<file path="src/rtl/pat_his_tab_pkg.sv">
// Pattern history table: shared widths, init value and FSM encoding.
// Index width matches the upstream history table so both stages agree.
package pat_his_tab_pkg;

  localparam int HIS_WIDTH = 10;
  localparam int CNT_WIDTH = 2;
  localparam int DEPTH     = 1 << HIS_WIDTH;

  localparam logic [CNT_WIDTH-1:0] INIT_CNT = 2'b01;
  localparam logic [CNT_WIDTH-1:0] CNT_MAX  = '1;

  typedef logic [HIS_WIDTH-1:0] his_t;
  typedef logic [CNT_WIDTH-1:0] cnt_t;

  // one-hot-ish encoding leaves spare codes that fall back to init
  typedef enum logic [1:0] {
    S_INIT = 2'b01,
    S_RUN  = 2'b10
  } state_t;

endpackage

</file>
<file path="src/rtl/pat_his_tab_if.sv">
// Lookup/train request and prediction bundle between the history
// stage (master) and the pattern history table (slave).
interface pat_his_tab_if;
  import pat_his_tab_pkg::*;

  logic rd_valid;
  his_t rd_his;
  logic upd_en;
  his_t upd_his;
  logic upd_taken;
  logic pred_valid;
  logic pred_taken;
  cnt_t pred_cnt;
  logic ready;

  modport master (
    output rd_valid,
    output rd_his,
    output upd_en,
    output upd_his,
    output upd_taken,
    input  pred_valid,
    input  pred_taken,
    input  pred_cnt,
    input  ready
  );

  modport slave (
    input  rd_valid,
    input  rd_his,
    input  upd_en,
    input  upd_his,
    input  upd_taken,
    output pred_valid,
    output pred_taken,
    output pred_cnt,
    output ready
  );

endinterface

</file>
<file path="src/rtl/pat_his_tab_sat_cnt_upd.sv">
// Saturating up/down next-value for one counter entry.
// Never wraps: max+taken stays max, 0+not-taken stays 0.
module sat_cnt_upd
  import pat_his_tab_pkg::*;
(
  input  cnt_t cnt_in,
  input  logic taken,
  output cnt_t cnt_out
);

  always_comb begin
    cnt_out = cnt_in;
    if (taken) begin
      if (cnt_in != CNT_MAX)
        cnt_out = cnt_in + CNT_WIDTH'(1);
    end else begin
      if (cnt_in != '0)
        cnt_out = cnt_in - CNT_WIDTH'(1);
    end
  end

endmodule

</file>
<file path="src/rtl/pat_his_tab.sv">
// Pattern history table: 2-bit counters indexed by local history,
// registered lookup, single-cycle train, post-reset init sweep.
module pat_his_tab
  import pat_his_tab_pkg::*;
(
  input logic         clk,
  input logic         reset,
  pat_his_tab_if.slave bus
);

  cnt_t   tab [DEPTH];
  state_t state;
  his_t   init_ptr;

  logic   pred_valid;
  logic   pred_taken;
  cnt_t   pred_cnt;
  logic   ready;

  logic   run;
  logic   collide;
  cnt_t   rd_cur;
  cnt_t   upd_cur;
  cnt_t   upd_nxt;
  cnt_t   byp_nxt;
  cnt_t   eff_cnt;

  assign run     = (state == S_RUN);
  assign rd_cur  = tab[bus.rd_his];
  assign upd_cur = tab[bus.upd_his];

  sat_cnt_upd u_trn (
    .cnt_in  (upd_cur),
    .taken   (bus.upd_taken),
    .cnt_out (upd_nxt)
  );

  sat_cnt_upd u_byp (
    .cnt_in  (upd_cur),
    .taken   (bus.upd_taken),
    .cnt_out (byp_nxt)
  );

  // same-cycle train to the looked-up entry: return the new value
  assign collide = bus.rd_valid & bus.upd_en
                 & (bus.rd_his == bus.upd_his);
  assign eff_cnt = collide ? byp_nxt : rd_cur;

  always_ff @(posedge clk) begin
    if (!reset) begin
      state      <= S_INIT;
      init_ptr   <= '0;
      pred_valid <= 1'b0;
      pred_taken <= 1'b0;
      pred_cnt   <= '0;
      ready      <= 1'b0;
    end else begin
      case (state)
        S_RUN: begin
          ready      <= 1'b1;
          pred_valid <= bus.rd_valid;
          if (bus.rd_valid) begin
            pred_cnt   <= eff_cnt;
            pred_taken <= eff_cnt[CNT_WIDTH-1];
          end
        end
        default: begin
          pred_valid <= 1'b0;
          init_ptr   <= init_ptr + HIS_WIDTH'(1);
          if (&init_ptr) begin
            state <= S_RUN;
            ready <= 1'b1;
          end else begin
            state <= S_INIT;
          end
        end
      endcase
    end
  end

  // storage has no reset; the sweep is what initialises it
  always_ff @(posedge clk) begin
    if (reset) begin
      if (run) begin
        if (bus.upd_en)
          tab[bus.upd_his] <= upd_nxt;
      end else begin
        tab[init_ptr] <= INIT_CNT;
      end
    end
  end

  assign bus.pred_valid = pred_valid;
  assign bus.pred_taken = pred_taken;
  assign bus.pred_cnt   = pred_cnt;
  assign bus.ready      = ready;

endmodule

</file>
<file path="src/flat_wrapper.sv">
// flat-port wrapper written by rule: the top's interface ports become plain ports
module pat_his_tab_flat import pat_his_tab_pkg::*;
  (clk, reset, bus_rd_valid, bus_rd_his, bus_upd_en, bus_upd_his, bus_upd_taken, bus_pred_valid, bus_pred_taken, bus_pred_cnt, bus_ready);
  pat_his_tab_if bus_i ();
  input logic clk;
  input logic reset;
  input wire logic [$bits(bus_i.rd_valid)-1:0] bus_rd_valid;
  input wire logic [$bits(bus_i.rd_his)-1:0] bus_rd_his;
  input wire logic [$bits(bus_i.upd_en)-1:0] bus_upd_en;
  input wire logic [$bits(bus_i.upd_his)-1:0] bus_upd_his;
  input wire logic [$bits(bus_i.upd_taken)-1:0] bus_upd_taken;
  output wire logic [$bits(bus_i.pred_valid)-1:0] bus_pred_valid;
  output wire logic [$bits(bus_i.pred_taken)-1:0] bus_pred_taken;
  output wire logic [$bits(bus_i.pred_cnt)-1:0] bus_pred_cnt;
  output wire logic [$bits(bus_i.ready)-1:0] bus_ready;
  assign bus_i.rd_valid = bus_rd_valid;
  assign bus_i.rd_his = bus_rd_his;
  assign bus_i.upd_en = bus_upd_en;
  assign bus_i.upd_his = bus_upd_his;
  assign bus_i.upd_taken = bus_upd_taken;
  assign bus_pred_valid = bus_i.pred_valid;
  assign bus_pred_taken = bus_i.pred_taken;
  assign bus_pred_cnt = bus_i.pred_cnt;
  assign bus_ready = bus_i.ready;
  pat_his_tab u_core (.clk(clk), .reset(reset), .bus(bus_i));
endmodule
</file>
<file path="config.mk">
export PLATFORM = ihp-sg13g2
export DESIGN_NAME = pat_his_tab_flat
export DESIGN_NICKNAME = d
export VERILOG_FILES = /design/src/rtl/pat_his_tab_pkg.sv /design/src/rtl/pat_his_tab_if.sv /design/src/rtl/pat_his_tab_sat_cnt_upd.sv /design/src/rtl/pat_his_tab.sv /design/src/flat_wrapper.sv
export SDC_FILE = /design/constraint.sdc
export NUM_CORES = 2
export LEC_CHECK = 0
export ABC_AREA = 1
export BUFFER_PORTS_ARGS = -buffer_cell sg13g2_buf_2
export CORE_MARGIN = 20
export CORE_UTILIZATION = 55
export CTS_BUF_LIST = sg13g2_buf_2
export DETAILED_ROUTE_END_ITERATION = 16
export HOLD_SLACK_MARGIN = 0.08
export PLACE_DENSITY = 0.76
export SLEW_MARGIN = 20
export SYNTH_ARGS = -nofsm -noshare
export SYNTH_HDL_FRONTEND = slang
export SYNTH_HIERARCHICAL = 1
export SYNTH_SLANG_ARGS = --single-unit
</file>
<file path="constraint.sdc">
create_clock -name clk -period 2.6 [get_ports clk]
set_input_delay 0.52 -clock clk [delete_from_list [all_inputs] [get_ports clk]]
set_output_delay 0.52 -clock clk [all_outputs]
set_load 0.01 [all_outputs]
</file>
==> results.md <==
- Status: complete, but fails checks
- Failing checks: hold timing, fanout limit, setup timing
- Hold Path End: u_core/bus.pred_taken
- Worst Hold Margin: -0.05201 ns
- Distinct cells, synth: 33
- Combinational family with the most area after synthesis: simple AND/OR/NAND/NOR gates
- Num rows: about 170
- Clock Sinks: 2,064
- Hold Vio Cnt, Final: 2
- Seq/Total Area, Yosys: 0.4199
- Max-cap violation count: 0
- Detail Placement HPWL: ~530,000 microns
- Grt ovf: 0
- CTS H-tree depth: 7
- Yosys reg bits: 2,064
- Largest net degree at the start of global routing: 17
- Tot GR Track Use: 0.1703
- Max Root-Sink Buffers: 4
- Drt total wl: roughly 700,000 microns
- Compound-gate portion of the synthesized area: 0.1989
- Tmin final: roughly 2.8 ns
- FF-to-FF path depth: 25
- Post-synthesis xor/xnor area fraction: 0.0002411
- Post-synthesis cell count: 16,750
- Crit-path max FO: 8
- Reg clk slew, reported paths: ~0.06 ns
- CTS tree: built
- Critical path data arrival time: 3.77 ns
- N_taps: 0
- Die Ht: 701.7 microns
- Final worst path period share: 1.092
- Mux cell area share after synthesis: 0.0003014
- Simple-gate area share of the yosys netlist: 0.2468
- Crit path required time: 3.53 ns
- Worst slew margin: 0.7800
- Fmax achieved: 0.3522 GHz
- Pwr/cell area: 240.5 nW/um^2
- # setup viols final: 2,006
- DR WL/cell: 31.95 microns
- YS warnings: 6
- Core area: between 400,000 and 500,000 sq um
- PortBufs: 29
- Number of global-route vias before repair: 125,100
- Worst R2R End: u_core/tab[667][0]
- Final Skew: 0.07834 ns
- Design Area, Final: 282,200 sq um
- Worst slew pin tran: approximately 0.55 ns
- Drt first pass iters: 5
- R2r setup slk: -0.15 ns
- Worst IR drop on VDD: 0.01545 V
- Die W: 701.7 microns
- Synth area leaders: dfrbpq_1 (42%), o21ai_1 (13%), nand2_1 (10%)
- ANT nets after route: 0
- Path type of the worst setup path: input pin to register
- Hold_sp: bus_upd_taken
- Critical Path End Type: register
- RR Startpoint: u_core/tab[855][0]
- Pleak: 11,250 nW
- RSZ-0062 raised after global routing: true
- Gpl congestion: 0.5608
- Vias per Instance: 6.396
- Placed instance area: 269,900 sq um
- Layout Nets: roughly 21,000
- CP dominant cell by count: buf_16
- Netlist Area Pre-Place: between 200,000 and 250,000 sq um
- Most frequent cells in the layout: o21ai_1 (3,418), nand2_1 (3,343), tiehi (2,064), dfrbpq_1 (2,062), nand3_1 (1,817)
- Die area: 492,300 sq um
- Area leader, netlist: dfrbpq_1
- Fin util: 0.6486
- Global-route wire length before repair: 976,500 microns
- Overall Power: 67.87 mW
- Final Slew Violations: 0
- CTS Buf Count: approximately 650
- Root buf cell: buf_2
- Crit-path max cell delay: 0.17 ns
- Worst hold path stage count: 7
- Final WS setup: -0.2393 ns
- Syn avg cell area: 14.37 sq um
- Clock Latency Late Sink: 1.08 ns
- First DRT Iteration DRCs: 12,820
- Initial antenna violation count: 7
- Synth-to-Final Area Change: 17.18%
- Startpoint Class: input pin
- Max-fanout violation count: 1
- CP max stage cell: buf_2
- Share of cells above drive strength 1: 0.1712
- Commonest non-fill, non-tap cell in the layout: o21ai_1
- Effective utilization at floorplan: 0.5535
- Remaining routing DRC violations: 0
- Ports: 30
- Hold Path Class: input pin to register
- Yosys top cell area share: 0.4199
- Via count: 136,800
report_power, final:
part / internal (mW) / total [mW] / switching (mW)
logic: 3.99 / 9.45 / 5.46
registers: 43.7 / 44.1 / 0.407
clock network: 5.32 / 14.3 / 8.94
total: 53.0 / 67.9 / 14.8
layout make-up:
cell class | instances | area [sq um]
Clock buffer | 657 | 5960
Inverter | 1027 | 5648
Tie cell | 2064 | 14980
Antenna cell | 1 | 5.443
Fill cell | 22180 | 152900
Sequential cell | 2064 | 101100
Clock inverter | 267 | 1560
Timing Repair Buffer | 3104 | 45370
Multi-Input combinational cell | 12200 | 107500
metal layers:
| layer | routed length, microns | part of all wire | vias to the layer above | track usage |
|---|---|---|---|---|
| Metal1 | - | - | 64740 | - |
| Metal2 | 293000 | 0.43 | 62420 | 0.3855 |
| Metal3 | 302600 | 0.44 | 9323 | 0.2768 |
| Metal4 | 84330 | 0.12 | 280 | 0.03000 |
| Metal5 | 3215 | 0.0047 | - | 0.001006 |
synth_stat cells (all sizes together):
cell type,n
mux2,4
and2,4
a221oi,106
a22oi,46
tiehi,1
xor2,1
nor3,134
nor2b,10
a21oi,1612
o21ai,3418
and3,3
inv,1027
nand3b,79
a21o,18
nand3,1817
nor2,194
buf,1461
nor4,2
nand4,4
nand2,4373
nand2b,371
xnor2,3
dfrbpq,2064
worst max-delay path by stage:
stage | start | to | slack, ns
after floorplan | bus_upd_his[0] | u_core/tab[1000][1] | -0.004
after CTS | u_core/tab[855][0] | u_core/tab[678][1] | -0.05
after global routing | u_core/tab[855][0] | u_core/tab[44][0] | -0.24
after global placement | bus_upd_his[0] | u_core/tab[393][0] | -1.22
final | bus_upd_his[2] | u_core/tab[667][0] | -0.24
after detailed placement | bus_upd_his[0] | u_core/tab[510][0] | -1.51
per-stage QoR:
stage	setup TNS, ns	std cells	worst slack (ns)
after global routing	-316.82	21380	-0.2438
after floorplan	-0.2668	18820	-0.003938
after detailed placement	-2617.30	20400	-1.512
after global placement	-2191.05	20380	-1.222
final	-256.30	21380	-0.2393
after CTS	-17.24	21340	-0.05036
cells by family after synthesis:
logic type | count (synthesis)
and+or+nand+nor | 6991
AOI/OAI and AO/OA | 5200
buffers and inverters | 2488
DFF | 2064
xor gates and xnor gates | 4
muxes | 4
other | 1
state kept, by name (all words and copies together), names as in the netlist:
register,count
u_core/bus.ready,1
u_core/tab,2048
u_core/bus.pred_taken,1
u_core/bus.pred_cnt,1
u_core/init_ptr,10
u_core/state,2
u_core/bus.pred_valid,1
worst max-delay path, delay by kind of cell:
kind | cells | cell delay, ns
buf+inv | 17 | 1.83
compound gates | 5 | 0.47
simple gates | 9 | 0.92
timing repair:
action	4_1_cts	5_1_grt
setup buffers	10	40
setup endpoints to repair	1998	2041
endpoints found under the hold margin	22	135
hold buffers	5	4
pin swaps	31	135
gates resized for setup	172	180
Power figures use the tool's default switching activity.
